`src/rtl/rupt_pkg.sv`:
```
// rupt_pkg: shared definitions for the rupt priority controller.
//   rupt_state_t     controller state encoding (IDLE, GRANT, SERVICE)
//   RUPT_BASE_DEF    default vector address of source 0 (12'o4000)
//   RUPT_STRIDE_DEF  default address step between vectors
//   idx_w(n)         index width for n sources, never less than 1
package rupt_pkg;

    typedef enum logic [1:0] {
        IDLE    = 2'd0,
        GRANT   = 2'd1,
        SERVICE = 2'd2
    } rupt_state_t;

    localparam int RUPT_BASE_DEF   = 'o4000;
    localparam int RUPT_STRIDE_DEF = 4;

    function automatic int idx_w(input int n);
        return (n <= 1) ? 1 : $clog2(n);
    endfunction

endpackage

```
`src/rtl/rupt_prio_enc.sv`:
```
// rupt_prio_enc: fixed-priority encoder, lowest set index wins. Purely combinational.
// Ports:
//   i_req  in   N    request vector
//   o_idx  out  IW   index of the lowest set bit (0 when none set)
//   o_any  out  1    1 when any request bit is set
module rupt_prio_enc #(
    parameter int N  = 10,
    parameter int IW = 4
) (
    input  logic [N-1:0]  i_req,
    output logic [IW-1:0] o_idx,
    output logic          o_any
);

    // Scan from the top down so the lowest set index is the last one written.
    always_comb begin
        o_idx = '0;
        o_any = 1'b0;
        for (int i = N - 1; i >= 0; i--) begin
            if (i_req[i]) begin
                o_idx = IW'(i);
                o_any = 1'b1;
            end
        end
    end

endmodule

```
`src/rtl/rupt_priority_ctrl.sv`:
```
// rupt_priority_ctrl: parametrised rupt priority controller.
//   Latches per-source rupt request pulses, offers a rupt to the sequence
//   generator via ruptor_, serves the vector address on an rrpa strobe and
//   tracks rupt-in-service until resume. Adds sticky per-source lost flags
//   and a sticky spurious-grant flag.
// Build option: RUPT_MASK_EN -- adds a writable per-source enable mask
//   (mask_we/mask_wd). Without it the mask is constant all-ones and
//   mask_we/mask_wd are ignored.
// Ports:
//   CLOCK      in   system clock, rising edge
//   rst_       in   asynchronous active-low reset
//   rupt_req   in   NRUPT per-source request pulses
//   inhint     in   1 = rupts inhibited (blocks offer only)
//   ovf_       in   0 = overflow in A (blocks offer)
//   gojam      in   synchronous restart
//   rrpa       in   grant strobe from the core
//   resume     in   end of rupt service
//   lost_clr   in   clears lost flags and spur
//   mask_we    in   mask write strobe
//   mask_wd    in   mask write data, 1 = enabled
//   ruptor_    out  0 = rupt offered
//   rptad      out  vector address, valid with rptad_vld
//   rptad_vld  out  one-cycle grant pulse
//   rupt_idx   out  index of the rupt in service
//   in_rupt    out  1 while in service
//   pend       out  latched requests
//   lost       out  sticky: request arrived while already pending
//   spur       out  sticky: rrpa arrived with nothing offered
//
// state   | meaning
// IDLE    | waiting; offers a rupt when one is pending, enabled and not blocked
// GRANT   | vector address presented for one cycle
// SERVICE | rupt in service; no further offers until resume
module rupt_priority_ctrl
    import rupt_pkg::*;
#(
    parameter int NRUPT  = 10,
    parameter int ADDR_W = 12,
    parameter int BASE   = RUPT_BASE_DEF,
    parameter int STRIDE = RUPT_STRIDE_DEF,
    localparam int IW    = idx_w(NRUPT)
) (
    input  logic              CLOCK,
    input  logic              rst_,
    input  logic [NRUPT-1:0]  rupt_req,
    input  logic              inhint,
    input  logic              ovf_,
    input  logic              gojam,
    input  logic              rrpa,
    input  logic              resume,
    input  logic              lost_clr,
    input  logic              mask_we,
    input  logic [NRUPT-1:0]  mask_wd,
    output logic              ruptor_,
    output logic [ADDR_W-1:0] rptad,
    output logic              rptad_vld,
    output logic [IW-1:0]     rupt_idx,
    output logic              in_rupt,
    output logic [NRUPT-1:0]  pend,
    output logic [NRUPT-1:0]  lost,
    output logic              spur
);

    localparam logic [1:0] ST_IDLE    = IDLE;
    localparam logic [1:0] ST_GRANT   = GRANT;
    localparam logic [1:0] ST_SERVICE = SERVICE;

    logic [1:0]        r_state;
    logic [NRUPT-1:0]  r_pend;
    logic [NRUPT-1:0]  r_lost;
    logic              r_spur;
    logic [ADDR_W-1:0] r_rptad;
    logic              r_rptad_vld;
    logic [IW-1:0]     r_rupt_idx;
    logic              r_in_rupt;

    logic [NRUPT-1:0]  w_mask;
    logic [NRUPT-1:0]  w_avail;
    logic [IW-1:0]     w_idx;
    logic              w_any;
    logic              w_offer;
    logic              w_grant;
    logic [NRUPT-1:0]  w_grant_oh;
    logic [NRUPT-1:0]  w_lost_set;
    logic              w_spur_set;
    logic [ADDR_W-1:0] w_addr;

`ifdef RUPT_MASK_EN
    logic [NRUPT-1:0] r_mask;

    always_ff @(posedge CLOCK or negedge rst_) begin
        if (!rst_) begin
            r_mask <= '1;
        end else if (gojam) begin
            r_mask <= '1;
        end else if (mask_we) begin
            r_mask <= mask_wd;
        end
    end

    assign w_mask = r_mask;
`else
    logic w_unused_mask;
    assign w_unused_mask = ^{mask_we, mask_wd};
    assign w_mask        = '1;
`endif

    // Masked sources keep latching; they are only hidden from the encoder.
    assign w_avail = r_pend & w_mask;

    rupt_prio_enc #(
        .N  (NRUPT),
        .IW (IW)
    ) u_enc (
        .i_req (w_avail),
        .o_idx (w_idx),
        .o_any (w_any)
    );

    assign w_offer    = (r_state == ST_IDLE) & w_any & ~inhint & ovf_;
    assign w_grant    = w_offer & rrpa;
    assign w_grant_oh = w_grant ? (NRUPT'(1) << w_idx) : '0;
    assign w_addr     = ADDR_W'(BASE) + ADDR_W'(STRIDE) * ADDR_W'(w_idx);

    // A request coinciding with the grant of the same source re-arms pend
    // rather than counting as lost.
    assign w_lost_set = rupt_req & r_pend & ~w_grant_oh;
    assign w_spur_set = (r_state == ST_IDLE) & rrpa & ~w_offer;

    always_ff @(posedge CLOCK or negedge rst_) begin
        if (!rst_) begin
            r_pend <= '0;
            r_lost <= '0;
            r_spur <= 1'b0;
        end else if (gojam) begin
            r_pend <= '0;
            r_lost <= '0;
            r_spur <= 1'b0;
        end else begin
            r_pend <= (r_pend & ~w_grant_oh) | rupt_req;
            r_lost <= (lost_clr ? '0 : r_lost) | w_lost_set;
            r_spur <= (r_spur & ~lost_clr) | w_spur_set;
        end
    end

    always_ff @(posedge CLOCK or negedge rst_) begin
        if (!rst_) begin
            r_state     <= ST_IDLE;
            r_rptad     <= '0;
            r_rptad_vld <= 1'b0;
            r_rupt_idx  <= '0;
            r_in_rupt   <= 1'b0;
        end else if (gojam) begin
            r_state     <= ST_IDLE;
            r_rptad     <= '0;
            r_rptad_vld <= 1'b0;
            r_rupt_idx  <= '0;
            r_in_rupt   <= 1'b0;
        end else begin
            r_rptad_vld <= 1'b0;
            case (r_state)
                ST_IDLE: begin
                    if (w_grant) begin
                        r_rptad     <= w_addr;
                        r_rptad_vld <= 1'b1;
                        r_rupt_idx  <= w_idx;
                        r_state     <= ST_GRANT;
                    end
                end
                ST_GRANT: begin
                    r_in_rupt <= 1'b1;
                    r_state   <= ST_SERVICE;
                end
                ST_SERVICE: begin
                    if (resume) begin
                        r_in_rupt <= 1'b0;
                        r_state   <= ST_IDLE;
                    end
                end
                default: begin
                    r_state <= ST_IDLE;
                end
            endcase
        end
    end

    assign ruptor_   = ~w_offer;
    assign rptad     = r_rptad;
    assign rptad_vld = r_rptad_vld;
    assign rupt_idx  = r_rupt_idx;
    assign in_rupt   = r_in_rupt;
    assign pend      = r_pend;
    assign lost      = r_lost;
    assign spur      = r_spur;

endmodule
```
`config.mk`:
```
export PLATFORM = asap7
export DESIGN_NAME = rupt_priority_ctrl
export DESIGN_NICKNAME = d
export VERILOG_FILES = /design/src/rtl/rupt_pkg.sv /design/src/rtl/rupt_prio_enc.sv /design/src/rtl/rupt_priority_ctrl.sv
export SDC_FILE = /design/constraint.sdc
export NUM_CORES = 1
export LEC_CHECK = 0
export ABC_AREA = 1
export BUFFER_PORTS_ARGS = -buffer_cell BUFx2_ASAP7_75t_R
export CELL_PAD_IN_SITES_DETAIL_PLACEMENT = 2
export CELL_PAD_IN_SITES_GLOBAL_PLACEMENT = 2
export CORE_ASPECT_RATIO = 1.1
export CORE_MARGIN = 2
export CORE_UTILIZATION = 33
export CORNER = WC
export DETAILED_ROUTE_END_ITERATION = 16
export GPL_TIMING_DRIVEN = 0
export PLACE_DENSITY_LB_ADDON = 0.1
export SLEW_MARGIN = 20
export SYNTH_ARGS = -nofsm -noshare
export SYNTH_HDL_FRONTEND = slang
export SYNTH_SLANG_ARGS = --single-unit
export TNS_END_PERCENT = 20
```
`constraint.sdc`:
```
# times in ps, capacitances in fF
create_clock -name CLOCK -period 1240 [get_ports CLOCK]
set_clock_uncertainty 5 [all_clocks]
set_input_delay 186 -clock CLOCK [delete_from_list [all_inputs] [get_ports CLOCK]]
set_output_delay 186 -clock CLOCK [all_outputs]
set_load 3 [all_outputs]
```
==> results by group, run 1 <==
Timing
  – Worst-Margin Slew: 199.9 ps
  – # setup viols final: 0
  – Fin. max-slew vios: 0
  – Peak Freq: 1700 MHz
  – RSZ-0062 raised after global routing: no
  – Part of the cycle the worst path needs: 47.45%
  – Final Hold Fails: 0
  – Fin crit period: 588.4 ps
  – Setup TNS: 0 ps
  – Slew margin rel.: 37.54%

Worst setup path
  – Crit. Startpoint: pend[5]
  – Reg2reg end: rupt_idx[0]
  – Critical path data arrival time: 397 ps
  – CP Capture Point: ruptor_
  – Max incr delay on CP: 130 ps
  – Reg2Reg Depth: 8
  – CP most frequent cell: NAND2x1
  – Buf+Inv Stages, Crit Path: 1
  – Crit-path slowest cell: DFFASRHQNx1
  – Cell count along the critical path: 5
  – Delay-heaviest family, CP: flip-flops
  – WP data required: 1049 ps
  – Worst setup SP type: flop
  – Setup crit end kind: output pin
  – Critical Path Fanout Max: 4
  – CP Class: flop to output pin
  – R2r setup slk: 791 ps
  – Worst reg2reg path startpoint: pend[5]
  – Crit path cell chain: NAND2x1, NOR2x2, NAND2x1, OAI21x1, BUFx2

Job
  – Max-cap violations: 0

Route
  – M2 wire length: 230 um
  – DRC: 0
  – Wire length per cell: 1.781 um
  – DR WL M4: 70 um
  – M3 routed WL: 268 um
  – Final wirelength: 611 um
  – First-pass DRT Iterations: 2
  – DR vias: 1800
  – Remaining antenna violation count: 0
  – DRT iter0 DRCs: 29
  – Via density per instance: 5.248

Pwr
  – Power Density: 1469 mW/mm2
  – Power, Total: 47.62 uW
  – Max IR drop VDD: 0.0003300 V
  – P_leak: 319.5 nW

Global route
  – First-pass GRT wire length: 952 um
  – Tot GR Track Use: 4.786%
  – Pin count of the biggest net entering global routing: 31
  – Total congestion overflow: 0
  – Number of global-route vias before repair: 1864

Synthesis
  – Synth warn: 1
  – Sequential share of the synthesized area: 46.35%
  – Syn_area_per_cell: 0.1319 um2
  – Mapped Area: 24.54 um2
  – Library cells used by synthesis: 22
  – Top-count cell post-synth: INVx1
  – Synth top area share: 46.35%
  – Top_reg_cell synth: DFFASRHQNx1
  – #FFs+latches synth: 30
  – Post-synthesis cell count: 186
  – Synth area leaders: DFFASRHQNx1 46%, AOI21x1 10%, NAND2x1 8.6%
  – Post-synth ARST share: 100.0%
  – Most common library cells after synthesis: 39 x INVx1, 30 x DFFASRHQNx1, 24 x NAND2x1
  – Synth area leader: DFFASRHQNx1

Layout
  – Share of layout cells above drive strength 1: 34.05%
  – # diodes: 0
  – Net count, final: 307
  – Area delta synth->final: 32.15%

Worst hold path
  – Hold WC Path Type: flop to flop

Clocking
  – Clock latency on the worst-skew pair: 77 ps
  – TritonCTS Buffers: 5
  – Reg clk slew, reported paths: 46 ps
  – Count of clock tree sinks: 30
  – CTS Root Cell: BUFx2
  – H-tree level count: 2
  – Post-CTS Setup Bufs: 0
  – Cts hold-fix bufs: 0
  – CTS tree: built
  – Post-CTS sizing: 0
  – Clk buf depth: 2

Floorplanning
  – Core ar.: 70.45 um2
  – Die Y: 13.04 um
  – Initial core utilization: 34.83%
  – Chip Width: 12.22 um
  – Die Area: 159.4 um2
  – Rows: 32
  – Top Ports: 69

Placement
  – RD Place Congestion: 0.5416
  – Post-DP HPWL: 512.3 um
  – Port bufs: 50

Outcome
  – Status: completed
worst min-delay path by stage:
| stage | startpoint | to | cells after the start |
|---|---|---|---|
| after global placement | rptad[11] | rptad[11] | 2 |
| after global routing | rptad[11] | rptad[11] | 2 |
| after detailed placement | rptad[11] | rptad[11] | 2 |
| after CTS | rptad[11] | rptad[11] | 2 |
| final | rptad[11] | rptad[11] | 2 |
| after floorplan | lost[0] | lost[0] | 2 |
per-stage QoR:
stage	util, %	cells	setup WS (ps)	cell area (um2)	hold slack [ps]
floorplan	-	221	771.9	26.07	105.0
global placement	44.83	335	703.8	31.58	97.87
detailed placement	44.83	335	703.6	31.58	98.96
CTS	46.03	343	647.4	32.43	98.13
global route	46.03	343	629.2	32.43	101.2
finish	46.03	343	651.6	32.43	96.26
registers in the layout (all words and copies together) (netlist names):
| signal | count |
|---|---|
| rupt_idx | 3 |
| rptad_vld | 1 |
| spur | 1 |
| lost | 10 |
| r_state | 2 |
| in_rupt | 1 |
| rptad | 2 |
| pend | 10 |
placed cells by master, fill, tap and decap left out, types with 2 or more instances in the layout:
master / netlist / final
NOR2x2: 2 / 2
BUFx2: 15 / 70
INVx1: 39 / 39
AO21x1: 7 / 7
AO32x1: 3 / 3
BUFx10: 0 / 2
OA21x2: 11 / 11
NOR2x1: 8 / 8
DFFASRHQNx1: 30 / 30
AND2x2: 5 / 5
AND3x1: 3 / 3
AOI21x1: 21 / 21
TIEHIx1: 1 / 30
TIELOx1: 1 / 7
NAND2x1: 24 / 24
AND2x4: 2 / 2
AO22x1: 3 / 3
OAI21x1: 6 / 6
layout make-up:
type / count / area [um2]
sequential: 30 / 11.37
inverter: 40 / 1.764
clock buffer: 7 / 0.7727
timing repair buffer: 50 / 3.645
multi-input combinational: 99 / 10.22
tap: 64 / 1.866
clock inverter: 1 / 0.07290
tie: 37 / 1.618
fill: 493 / 38.02
buffer: 15 / 1.094
kinds of logic (layout without fill, tap and decap cells):
logic type | count (synthesis) | count (layout) | share of synthesized area [%]
flip-flops | 30 | 30 | 46.35
other | 2 | 37 | 0.3565
buffers and inverters | 55 | 113 | 11.65
AO/OA/AOI/OAI | 51 | 51 | 22.94
AND/OR/NAND/NOR | 48 | 48 | 18.72
metal layers:
metal  vias up  part of all wire [%]  global-route usage (%)
M7           -                     0                       0
M6           0                     0                       0
M5           0                   6.7                   2.234
M4          34                    11                   2.910
M3          87                    44                   9.163
M2         964                    38                   9.242
M1         715                     -                       -
report_power, final:
| group | total, mW | internal [mW] | switching [mW] |
|---|---|---|---|
| clock network | 0.0167 | 0.00876 | 0.00797 |
| registers | 0.0175 | 0.0161 | 0.00128 |
| logic | 0.0134 | 0.00503 | 0.00812 |
worst min-delay path: stages, from the launching register on:
cell and delay, ps:
DFFASRHQNx1 83, INVx1 16, AO21x1 32
Power figures use the tool's default switching activity.
==> run 2: changes to the inputs <==
--- a/config.mk
+++ b/config.mk
@@ -5,13 +5,13 @@
 export SDC_FILE = /design/constraint.sdc
 export NUM_CORES = 1
 export LEC_CHECK = 0
-export ABC_AREA = 1
+export ABC_AREA = 0
 export BUFFER_PORTS_ARGS = -buffer_cell BUFx2_ASAP7_75t_R
 export CELL_PAD_IN_SITES_DETAIL_PLACEMENT = 2
 export CELL_PAD_IN_SITES_GLOBAL_PLACEMENT = 2
 export CORE_ASPECT_RATIO = 1.1
 export CORE_MARGIN = 2
-export CORE_UTILIZATION = 33
+export CORE_UTILIZATION = 31
 export CORNER = WC
 export DETAILED_ROUTE_END_ITERATION = 16
 export GPL_TIMING_DRIVEN = 0
==> constraint.sdc (replaced) <==
# times in ps, capacitances in fF
create_clock -name CLOCK -period 560 [get_ports CLOCK]
set_clock_uncertainty 5 [all_clocks]
set_input_delay 84 -clock CLOCK [delete_from_list [all_inputs] [get_ports CLOCK]]
set_output_delay 84 -clock CLOCK [all_outputs]
set_load 3 [all_outputs]
==> run 2 against run 1 <==
Against the previous run:
- flip-flop and latch count unchanged
- sequential share of layout area fell by 0.47 points
- global-route usage barely moved
- sequential power rose by 120%
- cell count increased by 3.5%
- synthesized cell count is 5.4% higher
- register-to-register slack lost 680 ps
- worst setup slack got worse by 580 ps
- final area up 1.3%
- critical endpoint unchanged
- largest power group unchanged
- highest routed layer unchanged
==> results by group, run 2 <==
Layout
  – Net count, final: 315 (was 307)
  – Area delta synth->final: 31.27% (was 32.15%)
  – Share of layout cells above drive strength 1: 37.98% (was 34.05%)
  – # diodes: 0 (unchanged)
  – Fillers: 556 (was 493)
  – Register area: 11.37 um2 (unchanged)
  – Area of the multi-input gates: 10.15 um2 (was 10.22 um2)
  – Final core utilization: 42.23% (was 46.03%)
  – Most common cell after layout, fill and taps aside: BUFx2 (unchanged)
  – Most frequent cells in the layout: 74 x BUFx2, 43 x INVx1, 30 x DFFASRHQNx1, 30 x TIEHIx1, 13 x AND2x2 (was 70 x BUFx2, 39 x INVx1, 30 x DFFASRHQNx1, 30 x TIEHIx1, 24 x NAND2x1)

Clocking
  – Clock latency on the worst-skew pair: 75 ps (was 77 ps)
  – Cts hold-fix bufs: 0 (unchanged)
  – TritonCTS Buffers: 5 (unchanged)
  – Count of clock tree sinks: 30 (unchanged)
  – Post-CTS Setup Bufs: 0 (unchanged)
  – CTS tree: built (unchanged)
  – Post-CTS sizing: 0 (unchanged)
  – H-tree level count: 2 (unchanged)
  – Reg clk slew, reported paths: 45 ps (was 46 ps)
  – CTS Root Cell: BUFx2 (unchanged)
  – Clk buf depth: 2 (unchanged)

Worst setup path
  – WP data required: 471 ps (was 1049 ps)
  – Crit path cell chain: BUFx2, AND4x1, AND2x2, AO21x1, BUFx2 (was NAND2x1, NOR2x2, NAND2x1, OAI21x1, BUFx2)
  – CP most frequent cell: BUFx2 (was NAND2x1)
  – Critical path data arrival time: 396 ps (was 397 ps)
  – CP Class: flop to output pin (unchanged)
  – Crit-path slowest cell: DFFASRHQNx1 (unchanged)
  – Worst setup SP type: flop (unchanged)
  – Critical Path Fanout Max: 9 (was 4)
  – Setup crit end kind: output pin (unchanged)
  – Max incr delay on CP: 88 ps (was 130 ps)

Route
  – First-pass DRT Iterations: 5 (was 2)
  – Final wirelength: 657 um (was 611 um)
  – DRC: 0 (unchanged)
  – DRT iter0 DRCs: 37 (was 29)
  – Via density per instance: 5.676 (was 5.248)
  – DR vias: 2015 (was 1800)
  – M3 routed WL: 313 um (was 268 um)
  – Remaining antenna violation count: 0 (unchanged)
  – M2 wire length: 243 um (was 230 um)
  – DR WL M4: 58 um (was 70 um)
  – Wire length per cell: 1.851 um (was 1.781 um)

Synthesis
  – Synth area leaders: DFFASRHQNx1 45%, INVx1 7.5%, BUFx2 5.8% (was DFFASRHQNx1 46%, AOI21x1 10%, NAND2x1 8.6%)
  – Synth warn: 1 (unchanged)
  – Post-synth ARST share: 100.0% (unchanged)
  – Library cells used by synthesis: 26 (was 22)
  – #FFs+latches synth: 30 (unchanged)
  – Most common library cells after synthesis: 43 x INVx1, 30 x DFFASRHQNx1, 20 x BUFx2 (was 39 x INVx1, 30 x DFFASRHQNx1, 24 x NAND2x1)
  – Top_reg_cell synth: DFFASRHQNx1 (unchanged)
  – Mapped Area: 25.03 um2 (was 24.54 um2)
  – Synth area leader: DFFASRHQNx1 (unchanged)
  – Sequential share of the synthesized area: 45.43% (was 46.35%)
  – Post-synthesis cell count: 196 (was 186)
  – Syn_area_per_cell: 0.1277 um2 (was 0.1319 um2)
  – Top-count cell post-synth: INVx1 (unchanged)
  – Synth top area share: 45.43% (was 46.35%)

Pwr
  – Power, Total: 104.1 uW (was 47.62 uW)
  – Max IR drop VDD: 0.0007379 V (was 0.0003300 V)
  – P_leak: 329.3 nW (was 319.5 nW)
  – Power Density: 3168 mW/mm2 (was 1469 mW/mm2)

Placement
  – Post-DP HPWL: 525.1 um (was 512.3 um)
  – RD Place Congestion: 0.5391 (was 0.5416)
  – Port bufs: 48 (was 50)

Floorplanning
  – Die Area: 168.7 um2 (was 159.4 um2)
  – Initial core utilization: 32.17% (was 34.83%)
  – Chip Width: 12.57 um (was 12.22 um)
  – Rows: 34 (was 32)
  – Die Y: 13.43 um (was 13.04 um)
  – Top Ports: 69 (unchanged)
  – Core ar.: 77.83 um2 (was 70.45 um2)

Timing
  – Slew margin rel.: 33.56% (was 37.54%)
  – WHS: 27.95 ps (was 96.26 ps)
  – Worst-Margin Slew: 212.6 ps (was 199.9 ps)
  – Peak Freq: 2064 MHz
  – Fin. max-slew vios: 0 (unchanged)
  – Part of the cycle the worst path needs: 86.53%
  – Final Hold Fails: 0 (unchanged)
  – # setup viols final: 0 (unchanged)
  – RSZ-0062 raised after global routing: no (unchanged)
  – Fin crit period: 484.6 ps
  – Setup TNS: 0 ps (unchanged)

Global route
  – Tot GR Track Use: 4.776% (was 4.786%)
  – Total congestion overflow: 0 (unchanged)
  – First-pass GRT wire length: 1048 um (was 952 um)
  – Number of global-route vias before repair: 2029 (was 1864)
  – Pin count of the biggest net entering global routing: 31 (unchanged)

Worst hold path
  – Hold WC Path Type: input pin to flop (was flop to flop)

Outcome
  – Status: completed (unchanged)

Job
  – Max-cap violations: 0 (unchanged)
run 2: changes by cell type after synthesis, moves of 4 or more:
cell     before  now
AOI21x1      21    2
AO21x1        7   11
NAND2x1      24    9
BUFx2        15   20
OAI21x1       6    2
OR3x1         0    8
INVx1        39   43
AND2x2        5   13
run 2: worst paths after layout:
check	from	to	slack, ps	cells past startpoint
setup reg to reg	r_state[0]	lost[7]	108	6
setup / recovery	pend[3]	ruptor_	75	5
min in group asynchronous	rst_	in_rupt	33	1
max in group asynchronous	rst_	rptad[11]	463	1
hold / removal	rupt_req[8]	pend[8]	28	3
hold reg to reg	lost[8]	lost[8]	77	1
run 2: area by class of cell:
cell class,count,area share (%)
Clock buffer,8,2.484
Multi-Input combinational cell,100,30.88
Buffer,21,4.703
Timing Repair Buffer,48,10.65
Inverter,43,5.723
Sequential cell,30,34.61
Tie cell,37,4.925
Tap cell,68,6.034
run 2: logic make-up after synthesis:
group / synth area share, %
flops: 45.43
simple gates: 20.50
buf+inv: 13.69
other cells: 0.3494
compound gates: 20.03
run 2: per-stage QoR:
| stage | cells | cell area (um2) | worst slack [ps] |
|---|---|---|---|
| after CTS | 355 | 32.86 | 70.35 |
| after global routing | 355 | 32.86 | 55.13 |
| final | 355 | 32.86 | 75.41 |
| after global placement | 347 | 32.05 | 111.1 |
| after floorplan | 231 | 26.56 | 139.5 |
| after detailed placement | 347 | 32.05 | 111.3 |
run 2: critical path: cells and delay by family (launching register included):
kind / cells / cell delay [ps]
and+or+nand+nor: 2 / 107
buffers and inverters: 2 / 88
DFF: 1 / 88
AOI/OAI and AO/OA: 1 / 36
run 2: report_power, final:
group	switching, mW	internal [mW]
registers	0.00271	0.0360
clock network	0.0170	0.0190
logic	0.0169	0.0122
total	0.0366	0.0672
run 2: routing by layer:
layer | up-vias | share of wire [%] | GRT usage, %
M4 | 39 | 8.8 | 2.646
M1 | 771 | - | -
M6 | 0 | 0 | 0
M2 | 1110 | 37 | 9.154
M3 | 95 | 48 | 9.673
M5 | 0 | 6.4 | 1.850
M7 | - | 0 | 0
